## src/rtl/fifo_read_stream.sv

```systemverilog
// Purpose: read-side drain of the async FIFO; turns registered-port reads into a FWFT valid/ready stream.
// Latency: read_out in cycle N -> word captured end of N+1 -> m_valid_out with that word in N+2.
// Backpressure: 3-entry prefetch buffer; reads are issued only while buffered + in-flight words < 3.
module fifo_read_stream #(
    parameter int WIDTH = 8
) (
    input  logic             clk_in,
    input  logic             rst_in,
    input  logic             empty_in,
    output logic             read_out,
    input  logic [WIDTH-1:0] data_read_in,
    output logic             m_valid_out,
    output logic [WIDTH-1:0] m_data_out,
    input  logic             m_ready_in,
    output logic [1:0]       count_out
);

    typedef logic [1:0] ptr_t;

    // Pointers wrap 0 -> 1 -> 2 -> 0.
    function automatic ptr_t ptr_inc(input ptr_t p);
        return (p == 2'd2) ? 2'd0 : p + 2'd1;
    endfunction

    logic [WIDTH-1:0] mem_q [3];
    ptr_t             head_q;
    ptr_t             tail_q;
    logic [1:0]       count_q;
    logic [1:0]       count_d;
    logic             pending_q;
    logic [2:0]       credit_used;
    logic             push;
    logic             pop;

    // Slots already spoken for: words held plus the word still on its way from the FIFO.
    assign credit_used = {1'b0, count_q} + {2'b0, pending_q};

    // Issue depends on registered state and empty_in only, never on m_ready_in,
    // so the consumer's ready never reaches the FIFO read strobe combinationally.
    assign read_out = !rst_in && !empty_in && (credit_used < 3'd3);

    // The word read last cycle is on data_read_in now and is always kept,
    // even if empty_in has risen since the read was issued.
    assign push = pending_q;
    assign pop  = m_valid_out && m_ready_in;

    assign m_valid_out = (count_q != 2'd0);
    assign m_data_out  = mem_q[head_q];
    assign count_out   = count_q;

    // Occupancy: simultaneous push and pop cancel out.
    always_comb begin
        count_d = count_q;
        case ({push, pop})
            2'b10:   count_d = count_q + 2'd1;
            2'b01:   count_d = count_q - 2'd1;
            default: count_d = count_q;
        endcase
    end

    // Track the outstanding FIFO read (registered read port has one cycle of latency).
    always_ff @(posedge clk_in or posedge rst_in) begin
        if (rst_in) begin
            pending_q <= 1'b0;
        end else begin
            pending_q <= read_out;
        end
    end

    // Ring pointers and occupancy.
    always_ff @(posedge clk_in or posedge rst_in) begin
        if (rst_in) begin
            head_q  <= 2'd0;
            tail_q  <= 2'd0;
            count_q <= 2'd0;
        end else begin
            if (push) begin
                tail_q <= ptr_inc(tail_q);
            end
            if (pop) begin
                head_q <= ptr_inc(head_q);
            end
            count_q <= count_d;
        end
    end

    // Capture the arriving word at the tail. With count = 1 and push+pop together,
    // tail != head, so the word being popped is never the slot being written.
    always_ff @(posedge clk_in or posedge rst_in) begin
        if (rst_in) begin
            for (int i = 0; i < 3; i++) begin
                mem_q[i] <= '0;
            end
        end else if (push) begin
            mem_q[tail_q] <= data_read_in;
        end
    end

endmodule

```

## config.mk

```make
export PLATFORM = asap7
export DESIGN_NAME = fifo_read_stream
export DESIGN_NICKNAME = d
export VERILOG_FILES = /design/src/rtl/fifo_read_stream.sv
export SDC_FILE = /design/constraint.sdc
export NUM_CORES = 1
export LEC_CHECK = 0
export BUFFER_PORTS_ARGS = -buffer_cell BUFx2_ASAP7_75t_R
export CORE_MARGIN = 3
export CORE_UTILIZATION = 52
export CORNER = BC
export DETAILED_ROUTE_END_ITERATION = 10
export PLACE_DENSITY = 0.77
export REMOVE_ABC_BUFFERS = 1
export SLEW_MARGIN = 30
export SYNTH_ARGS = -nofsm -noshare
export SYNTH_HDL_FRONTEND = slang
export SYNTH_SLANG_ARGS = --single-unit
export TNS_END_PERCENT = 5
```

## constraint.sdc

```tcl
# times in ps, capacitances in fF
create_clock -name clk_in -period 140 [get_ports clk_in]
set_clock_uncertainty 15 [all_clocks]
set_input_delay 7 -clock clk_in [delete_from_list [all_inputs] [get_ports clk_in]]
set_output_delay 7 -clock clk_in [all_outputs]
set_load 1 [all_outputs]
```

Word level (Yosys, flattened, before mapping):

Cells that the tools add are included.

* add/sub/neg operators: 5
* magnitude comparators: 4
* equal/unequal tests: 4
* mux-type cells: 9
* bitwise logic cells: 2
* reduce and logical (&&, ||, !) cells: 8

Operators by type and width (count)
* 24-bit bitwise mux: 1
* 8-bit 2-to-1 mux: 3
* 8-bit binary-select mux with 2-bit select: 1
* 8-bit demux with 2-bit select: 1
* 2-bit by 1-bit adder with 2-bit output (second input constant): 3
* 2-bit == test (second input constant): 3
* 3-bit >= comparator (second input constant): 2
* 2-bit NOT with 3-bit output: 2
* 1-bit logical AND: 4
* 2-bit 2-to-1 mux: 2
* 2-bit case mux with 2 select lines: 1
* 2-bit nonzero test: 2
* 2-bit by 1-bit adder with 3-bit output: 1
* 3-bit by 1-bit < comparator with 1-bit output (second input constant): 1
* 3-bit by 2-bit < comparator with 1-bit output (second input constant): 1
* 2-bit by 1-bit == test with 1-bit output (second input constant): 1
* 1-bit logical NOT: 2
* 2-bit by 1-bit subtractor with 2-bit output (second input constant): 1

* register bits: 31
* bits of input ports: 12
* output and inout port bits: 12
* word-level logic and storage cells: 39

Depth between registers and ports, before layout:

Gate-level depths: netlist (run 1).

* depth in word-level cells: 6
* gate-level depth with buffers: 5
* depth with buffers taken out: 3

Worst setup path before layout (run 1):

Ideal clock, no wire load.

* path type: register to register
* start point: register pending_q
* end point: register mem_q[0] (netlist bit)
* library setup time: 14.6 ps
* data arrival time: 123.7 ps
* slack: -13.4 ps
* stages on the path, launching flop included: 5
* cells stage by stage: DFFASRHQNx1 INVx1 BUFx3 AND3x4 OA21x2

RTL lines
* start, declared: RTL line 30 `logic pending_q;`
* start signal, assigned: RTL line 66 `pending_q <= read_out;`
* end signal, assigned by index: RTL line 95 `mem_q[tail_q] <= data_read_in;`
* end, declared: RTL line 25 `logic [WIDTH-1:0] mem_q [3];`

Final worst setup path (run 1):

* start point: register head_q[0]
* end point: output port m_data_out[3]

* cells in the longest elaborated chain, start to end: 4

RTL lines
* start, declared: RTL line 26 `ptr_t head_q;`
* start signal, assigned: RTL line 81 `head_q <= ptr_inc(head_q);`
* 2-bit NOT with 3-bit output (implied by the code): RTL line 48 `assign m_data_out = mem_q[head_q];`
* 8-bit binary-select mux with 2-bit select: RTL line 48
* 8-bit 2-to-1 mux (implied by the code) (2 in a row): RTL line 48
* end, declared: RTL line 13 `output logic [WIDTH-1:0] m_data_out,`

No other way between the ends. The select of a mux whose other input is x is not followed.

==> results of run 1 <==
worst max-delay path, delay by kind of cell, from the launching register on:
kind	cells	cell delay (ps)
DFF	1	44
AOI/OAI and AO/OA	2	43
buffers and inverters	2	33
and+or+nand+nor	1	9
metal layers:
metal  GRT usage, %  up-vias  part of all wire (%)
M1                -      739                     -
M2            8.145     1055                    30
M3            8.986      158                    51
M4            2.343       25                    14
M5            1.671        0                   4.6
M6                0        0                     0
M7                0        -                     0
synthesized netlist by cell type:
library cell  number  area share (%)
DFFASRHQNx1       31              48
INVx1             31             5.6
OA21x2            17             7.2
OR4x1             17             7.2
AO21x1            12             4.3
AND4x1            10             4.2
NAND2x1           10             3.6
AOI21x1            9             4.3
OA211x2            8             3.8
BUFx3              5             1.8
BUFx2              4             1.2
BUFx6f             4             2.4
AND2x2             2            0.72
AND3x1             2            0.72
OAI21x1            2            0.96
OR3x1              2            0.72
AND3x4             1            0.84
INVx3              1            0.30
INVx6              1            0.48
NOR2x1             1            0.36
TIEHIx1            1            0.18
XNOR2x2            1            0.66
what timing repair did:
item                                    CTS  global route
setup buffers                             1             0
hold buffers                             25             1
endpoints found under the setup margin   42            43
pin swaps                                11             4
endpoints found under the hold margin    60             1
gates resized for setup                  14             2
through the flow:
stage,instance area (µm²),hold slack [ps],utilization (%),power [mW],setup slack [ps]
finish,32.48,1.676,73.68,1.846,-55.33
global route,32.48,0.01762,73.68,1.915,-59.08
CTS,32.37,0.3648,73.41,1.851,-51.57
detailed placement,29.38,8.708,66.63,1.557,-15.34
global placement,29.38,8.513,66.63,1.541,-15.21
floorplan,24.26,-2.191,-,1.256,-86.32
final cells by class:
cell class | instances | share of cell area, %
sequential | 31 | 36.18
multi-input combinational | 94 | 29.62
timing repair buffer | 70 | 18.45
inverter | 33 | 4.892
tap | 48 | 4.309
tie | 31 | 4.174
clock buffer | 7 | 2.379
cell families after synthesis:
family	count (synthesis)
AOI/OAI and AO/OA	48
buffers and inverters	46
and+or+nand+nor	45
DFF	31
xor gates and xnor gates	1
other	1
flip-flops by register name, summed over array words and instances (netlist names):
register,cells
count_out,2
head_q,2
mem_q,24
pending_q,1
tail_q,2
worst paths after layout:
path	startpoint	end	slack, ps	depth (start not counted)
setup / recovery	head_q[0]	m_data_out[3]	-55	5
hold / removal	data_read_in[1]	mem_q[9]	2	4
setup reg to reg	pending_q	mem_q[22]	-16	4
hold reg to reg	mem_q[20]	mem_q[20]	25	1
max in group asynchronous	rst_in	mem_q[5]	75	6
min in group asynchronous	rst_in	count_out[1]	12	6
placed cells by master, fill, tap and decap left out, types with 2 or more instances in the layout:
cell         count
OA211x2          8
NAND2x1         10
OR4x1           17
BUFx2           44
AND4x1          10
OA21x2          17
OR3x1            2
AOI21x1          9
AND2x2           2
BUFx6f           7
DFFASRHQNx1     31
BUFx3           23
TIEHIx1         31
AO21x1          12
OAI21x1          2
INVx2            3
INVx1           28
where the power goes:
part           switching (mW)  leakage (nW)  total (mW)  internal (mW)
combinational           0.428          11.9       0.959          0.531
sequential             0.0924          3.71       0.649          0.557
clock                   0.110         0.598       0.238          0.128
total                   0.631          16.2        1.85           1.22
==> qor.yml, run 1 <==
slowest_stage: "DFFASRHQNx1"
avgSynthCellArea_um2: 0.1411
clkLatencyLatePin_ps: 37
yosys.area_share.simple_pct: 18.33
hold_class: "input port to register"
synth_comb_area_leader: "compound AO/OA/AOI/OAI gates"
m2_length_um: 169
rows: 24
worstPathRequired_ps: 118
synth_compound_gate_area_share_pct: 20.61
maxSlewViolCount: 0
wl_m4_um: 81
powerDensity_nw_per_um2: 56840
start_util_pct: 55.03
violations: "setup timing"
nNetsFinal: 278
stdcell_count: 314
clk_path_buf_depth: 2
cts_root_buffer: "BUFx2"
m3_length_um: 285
viasPerCell: 6.296
dieArea_um2: 164.6
cts_htree_levels: 2
setup_tns_ps: -772.6
rsz0062_at_grt: "true"
cts.sinks: 31
fin_ws_ps: -55.33
fp.dieW_um: 12.83
dieHeight_um: 12.83
grtUsageTotal_pct: 4.355
hold_viol: 0
max_stage_delay_ps: 44
ff_latch_area_um2: 11.75
max_slew_margin_pct: 76.56
p_leak_nw: 16.16
antenna_cells: 0
cts_tree: "built"
coreArea_um2: 44.09
clkTransAtPathRegs_ps: 21
grt_pass1_vias: 1881
drive_gt1_share_pct: 42.11
globalplace.congestion: 0.5088
fill_cells: 230
wl_um: 563
dp_hpwl_um: 410.2
yosysSeqAreaShare_pct: 48.44
drt_first_iter_violations: 83
cp-end-kind: "output pin"
status: "complete, but fails checks"
grt_max_degree: 32
routedWlPerCell_um: 1.793
setup_violations: 42
synth_fa_ha_area_share_pct: 0
synth_seq_cells: 31
crit_chain: "BUFx6f, NAND2x1, OA211x2, AO21x1, BUFx3"
arrival_ps: 173
syn_area_um2: 24.26
critical_path.startpoint_type: "register"
fin_crit_sh_pct: 139.5
overflow: 0
io-pin-count: 24
min_period_ps: 195.3
fmax_ghz: 5.120
synth_cell_type_count: 22
multi_input_area_um2: 9.623
synth_warnings: 1
drv_cap: 0
vias: 1977
ir_drop_mv: 9.778
drtAntennaViolNets: 0
post-route-drc-count: 0
first_pass_iters: 3
cts_buffers: 5
worst_pin_slew_ps: 75.02
netlist_instances: 172
area_growth_pct: 33.89
synth_xor_area_share_pct: 0.6611
port_buffers: 23
critPathMaxFanout: 20
crit_type: "register to output pin"
placed_cells: 280
grt_pass1_wl_um: 910
(Power assumes the default switching activity.)
==> run 2, diff against run 1 <==
ABC_AREA = 1   (was default)
SLEW_MARGIN = default   (was 30)
==> run 2 against run 1 <==
The flow still finishes with violations (setup timing). Critical path depth did not move. Core utilization rose by 4.2 points. Die area fell by 2.1%. Setup slack improved by 2.9 ps. Clock-buffer cell count rose by 1. Via count fell by 13%. Cell count fell by 2.2%. Global-route usage fell by 0.43 points. Sequential cell count did not move. Routed wire length fell by 10%. Sequential power rose by 3%. Critical path type unchanged. Critical endpoint is now m_data_out[0].
==> qor.yml, run 2 <==
status: "complete, but fails checks"
violations: "setup timing"
start_util_pct: 56.56  # +1.5 points
top_usage_layer: "M3"
avgSynthCellArea_um2: 0.1505  # +6.7%
cts.sinks: 31  # unchanged
ir_drop_mv: 18.51  # +89%
drive_gt1_share_pct: 36.78  # -5.3 points
synth_seq_cells: 31  # unchanged
wl_m4_um: 51  # -37%
cts_htree_levels: 2  # unchanged
synth_cell_type_count: 19  # -14%
reg2regPathDepth: 5  # +1
async_flop_share_pct: 100.0  # unchanged
clk_path_buf_depth: 2  # unchanged
grt_pass1_vias: 1763  # -6.3%
fin_crit_sh_pct: 137.5  # -2.1 points
clkTransAtPathRegs_ps: 22  # about the same
synth_warnings: 1  # unchanged
final_cell_mix: "BUFx2, NOR2x1, DFFASRHQNx1, TIEHIx1, AO21x1"
top_register: "mem_q"
routedWlPerCell_um: 1.645  # -8.3%
viasPerCell: 5.632  # -11%
reg2reg_slack_ps: -16  # about the same
synthTopCellsByCount: "DFFASRHQNx1, NOR2x1, AO21x1"
synth_area_leaders: "DFFASRHQNx1, NOR2x1, AO21x1, AOI22x1, OAI21x1"
ff_latch_area_um2: 11.75  # unchanged
fmax_ghz: 5.197  # +1.5%
setup_violations: 41  # -2.4%
arrival_ps: 170  # -3 ps
fin_ws_ps: -52.44  # +2.889 ps
min_period_ps: 192.4  # -2.889 ps
wl_um: 505  # -10%
syn_area_um2: 23.33  # -3.8%
post-route-drc-count: 0  # unchanged
dieArea_um2: 161.2  # -2.1%
cts_root_buffer: "BUFx2"
grt_pass1_wl_um: 828  # -9.0%
worstPathRequired_ps: 118  # about the same
stdcell_area_um2: 32.13  # -1.1%
fp.dieW_um: 12.70  # -1.0%
stdcell_count: 307  # -2.2%
dp_hpwl_um: 345.5  # -16%
m3_length_um: 270  # -5.3%
drt_first_iter_violations: 31  # -63%
m2_length_um: 159  # -5.9%
maxSlewViolCount: 0  # unchanged
timing.rr.end: "count_out[1]"
cp-startpoint: "head_q[0]"
yosysSeqAreaShare_pct: 50.38  # +1.9 points
m3_usage_pct: 8.732  # -0.25 points
ys.flop_type: "DFFASRHQNx1"
endpoint: "m_data_out[0]"
netlist_instances: 155  # -9.9%
globalplace.congestion: 0.4985  # -2.0%
crit_type: "register to output pin"
grt_use_m4_pct: 2.038  # -0.30 points
grt_max_degree: 32  # unchanged
critical_path.startpoint_type: "register"
yosys.area.top_type: "DFFASRHQNx1"
rsz0062_at_grt: "true"
area_growth_pct: 37.75
cts_tree: "built"
cts_buffers: 5  # unchanged
largest_register_ffs: 24  # unchanged
r2r-start: "pending_q"
powerDensity_nw_per_um2: 60210  # +5.9%
hold_class: "input port to register"
overflow: 0  # unchanged
drtAntennaViolNets: 0  # unchanged
antenna_cells: 0  # unchanged
fill_cells: 208  # -9.6%
p_leak_nw: 15.66  # -3.1%
critPathMaxFanout: 5  # -75%
io-pin-count: 24  # unchanged
multi_input_area_um2: 9.521  # -1.1%
max_slew_margin_pct: 78.01  # +1.5 points
port_buffers: 23  # unchanged
first_pass_iters: 2  # -1
rows: 23  # -4.2%
nNetsFinal: 272  # -2.2%
grtUsagem2_pct: 6.691  # -1.5 points
postPlaceCellArea_um2: 28.26  # -3.8%
grtUsageTotal_pct: 3.926  # -0.43 points
dieHeight_um: 12.70  # -1.0%
clkLatencyLatePin_ps: 36  # about the same
cp-end-kind: "output pin"
worst_pin_slew_ps: 70.36  # -4.660 ps
vias: 1729  # -13%
coreArea_um2: 41.25  # -6.4%
placed_cells: 266  # -5.0%
drv_cap: 0  # unchanged
hold_viol: 0  # unchanged
synth_top_area_share_pct: 50.37  # +1.9 points
layout.cells.most_common: "BUFx2"
## run 2: changes by cell type in the layout (fill, tap and decap cells not counted), sizes merged, moves of 8 or more
cell   before  now
AND4       10    0
AO21       12   28
AOI21       9    0
AOI22       0    8
INV        33   24
NOR2        1   33
OA21       17    0
OR4        17    0
## run 2: final cells by class
cell class | instances | share of cell area (%)
clock buffer | 8 | 2.314
inverter | 24 | 3.448
multi-input combinational | 93 | 29.63
sequential | 31 | 36.57
tap | 46 | 4.174
tie | 31 | 4.220
timing repair buffer | 74 | 19.65
## run 2: report_power, final
part           leakage, nW  switching [mW]  total, mW  internal (mW)
logic                 11.6           0.488       1.04          0.556
registers             3.49           0.136      0.668          0.532
clock network        0.533           0.109      0.223          0.114
## run 2: critical path: stages, from the launching register on
cell         delay, ps
DFFASRHQNx1         57
BUFx3               20
NOR2x2              15
AOI22x1             16
OAI21x1             10
BUFx3               14
## run 2: timing repair
action                                  CTS  global route
hold buffers                             29             0
setup buffers                             3             0
gates resized for setup                  19             1
pin swaps                                18             2
endpoints found under the setup margin   41            42
endpoints found under the hold margin    60             0
gates cloned                              1             0
## run 2: cells by family (layout without fill, tap and decap cells)
group                     after synthesis  after routing  share of synthesized area [%]
AOI/OAI and AO/OA                      46             46                          20.75
xor gates and xnor gates                1              1                         0.6875
buffers and inverters                  31            106                          10.25
DFF                                    31             31                          50.38
other                                   1             31                         0.1875
and+or+nand+nor                        45             46                          17.75
## run 2: through the flow
| step | worst slack, ps | total power [mW] | hold WS [ps] | utilization (%) | TNS (ps) |
|---|---|---|---|---|---|
| after floorplan | -39.68 | 1.296 | -5.078 | - | -934.2 |
| after global placement | -10.44 | 1.578 | 9.246 | 68.50 | -255.3 |
| after detailed placement | -13.14 | 1.594 | 9.647 | 68.50 | -325.7 |
| after CTS | -52.28 | 1.936 | 1.955 | 77.66 | -741.8 |
| after global routing | -59.28 | 2.004 | 2.085 | 77.91 | -970.0 |
| final | -52.44 | 1.935 | 3.545 | 77.91 | -785.8 |
## run 2: layer usage
metal | vias to the layer above | part of all wire (%)
M1 | 672 | -
M2 | 939 | 31
M6 | 0 | 0
M7 | - | 0
M3 | 92 | 53
M4 | 24 | 10
M5 | 2 | 4.8
## run 2: how the worst min path moves through the flow
stage	startpoint	endpoint	cells past startpoint
CTS	data_read_in[2]	mem_q[18]	5
global placement	data_read_in[3]	mem_q[11]	2
global route	data_read_in[2]	mem_q[18]	5
detailed placement	data_read_in[2]	mem_q[18]	2
floorplan	data_read_in[2]	mem_q[10]	1
finish	data_read_in[1]	mem_q[17]	5
==> run 3, diff against run 2 <==
CORE_UTILIZATION = 53   (was 52)
CTS_BUF_LIST = BUFx4_ASAP7_75t_R   (was default)
PLACE_DENSITY = 0.79   (was 0.77)
clock period = 170 ps   (was 140 ps; I/O delays follow)
==> run 3 against run 2 <==
The flow still finishes with violations (setup timing). Critical path depth did not move. First-iteration DRC count rose by 68%. Cell count did not move. Combinational power fell by 21%. Sequential share of layout area rose by 0.56 points. Global-route usage rose by 0.069 points. Critical path type unchanged. Largest cell class unchanged.
==> qor.yml, run 3 (synthesized netlist as in run 2, its figures left out) <==
overflow: 0  # unchanged
io-pin-count: 24  # unchanged
total_power_mw: 1.543  # -20%
grt_max_degree: 19  # -41%
rows: 23  # unchanged
worst_pin_slew_ps: 42.40  # -27.95 ps
status: "complete, but fails checks"
placed_cells: 256  # -3.8%
ff_latch_area_um2: 11.75  # unchanged
fin_ws_ps: -25.27  # +27.17 ps
viasPerCell: 5.668  # +0.64%
drv_cap: 0  # unchanged
ir_drop_mv: 14.42  # -22%
cts.sinks: 31  # unchanged
cts_tree: "built"
cts_buffers: 5  # unchanged
largest_register_ffs: 24  # unchanged
min_period_ps: 195.3
fill_cells: 212  # +1.9%
antenna_cells: 0  # unchanged
coreArea_um2: 40.91  # -0.81%
critPathMaxFanout: 5  # unchanged
nNetsFinal: 274  # +0.74%
hold_viol: 0  # unchanged
start_util_pct: 57.02  # +0.46 points
drtAntennaViolNets: 0  # unchanged
fmax_ghz: 5.121
powerDensity_nw_per_um2: 48750  # -19%
area_growth_pct: 35.69
finalHoldWorstSlack_ps: 3.178  # -0.3669 ps
cp-end-kind: "output pin"
dieHeight_um: 12.63  # -0.50%
cts_htree_levels: 2  # unchanged
dieArea_um2: 159.6  # -0.99%
globalplace.congestion: 0.5083  # +2.0%
post-route-drc-count: 0  # unchanged
stdcell_count: 307  # unchanged
min-delay-start: "m_ready_in"
grt_pass1_vias: 1759  # -0.23%
hold_class: "input port to register"
setup_tns_ps: -200.1  # +585.7 ps
clkLatencyLatePin_ps: 39  # +3 ps
fp.dieW_um: 12.63  # -0.50%
wl_um: 500  # -0.99%
p_leak_nw: 14.85  # -5.2%
final_util_pct: 77.37  # -0.54 points
drt_first_iter_violations: 52  # +68%
crit_type: "register to output pin"
clkTransAtPathRegs_ps: 14  # -8 ps
max_slew_margin_pct: 86.75  # +8.7 points
clk_path_buf_depth: 2  # unchanged
critical_path.startpoint_type: "register"
violations: "setup timing"
setup_violations: 9  # -78%
cp-startpoint: "head_q[0]"
dp_hpwl_um: 358.9  # +3.9%
arrival_ps: 172  # about the same
drive_gt1_share_pct: 37.16  # +0.38 points
grt_pass1_wl_um: 836  # +0.97%
layout.cells.most_common: "BUFx2"
rsz0062_at_grt: "true"
vias: 1740  # +0.64%
r2r-start: "pending_q"
multi_input_area_um2: 9.404  # -1.2%
cts_root_buffer: "BUFx4"
routedWlPerCell_um: 1.629  # -0.99%
port_buffers: 23  # unchanged
grtUsageTotal_pct: 3.995  # +0.069 points
first_pass_iters: 2  # unchanged
worstPathRequired_ps: 147  # +28 ps
final_cell_mix: "BUFx2, NOR2x1, DFFASRHQNx1, TIEHIx1, AO21x1"
fin_crit_sh_pct: 114.9
top_register: "mem_q"
maxSlewViolCount: 0  # unchanged
[run 3: cell types whose count changed in the layout (fill, tap and decap cells not counted)]
cell and delta:
BUFx3 -8, BUFx2 +7, BUFx4 +6, BUFx6f -4, INVx1 -2, INVx2 +2
AND3x1 +1, AND3x4 -1, BUFx12 -1
[run 3: repair_timing]
item,4_1_cts,5_1_grt
pin swaps,6,3
hold buffers,39,0
endpoints found under the setup margin,9,10
hold endpoints to repair,60,0
resized for setup,10,1
setup buffers,5,0
gates cloned,1,0
[run 3: worst max-delay path: stages (launching register included)]
cell and delay [ps]:
DFFASRHQNx1 55, BUFx6f 19, NOR2x2 15, AOI22x1 17
OAI21x1 10, BUFx3 15
[run 3: path summary, 6_finish.rpt]
path | cells after the start | slack [ps] | end
max | 5 | -25 | m_data_out[4]
min | 6 | 3 | count_out[1]
max reg2reg | 6 | 5 | mem_q[20]
min reg2reg | 2 | 38 | mem_q[19]
max in group asynchronous | 6 | 114 | mem_q[8]
min in group asynchronous | 6 | 7 | count_out[0]
[run 3: power breakdown]
group	internal (mW)	switching [mW]	total (mW)
registers	0.440	0.115	0.555
logic	0.426	0.394	0.821
clock network	0.0842	0.0836	0.168
[run 3: through the flow]
stage               cell area [µm²]  setup WS, ps
floorplan                     23.34        -9.683
global placement              27.32         13.79
detailed placement            27.32         10.37
CTS                           31.59        -24.54
global route                  31.65        -30.93
finish                        31.65        -25.27
[run 3: layer usage]
layer  up-vias  track usage (%)  wire [µm]
M1         674                -          -
M2         922            7.416        160
M3         126            8.633        269
M4          18            1.986         55
M5           0            1.271         15
M6           0                0          0
M7           -                0          0
[run 3: layout make-up]
cell class	count	share of cell area, %
clock buffers	6	1.935
inverters	24	3.593
multi-input cells	93	29.71
flip-flops and latches	31	37.13
well taps	46	4.238
tie cells	31	4.284
repair buffers	76	19.12
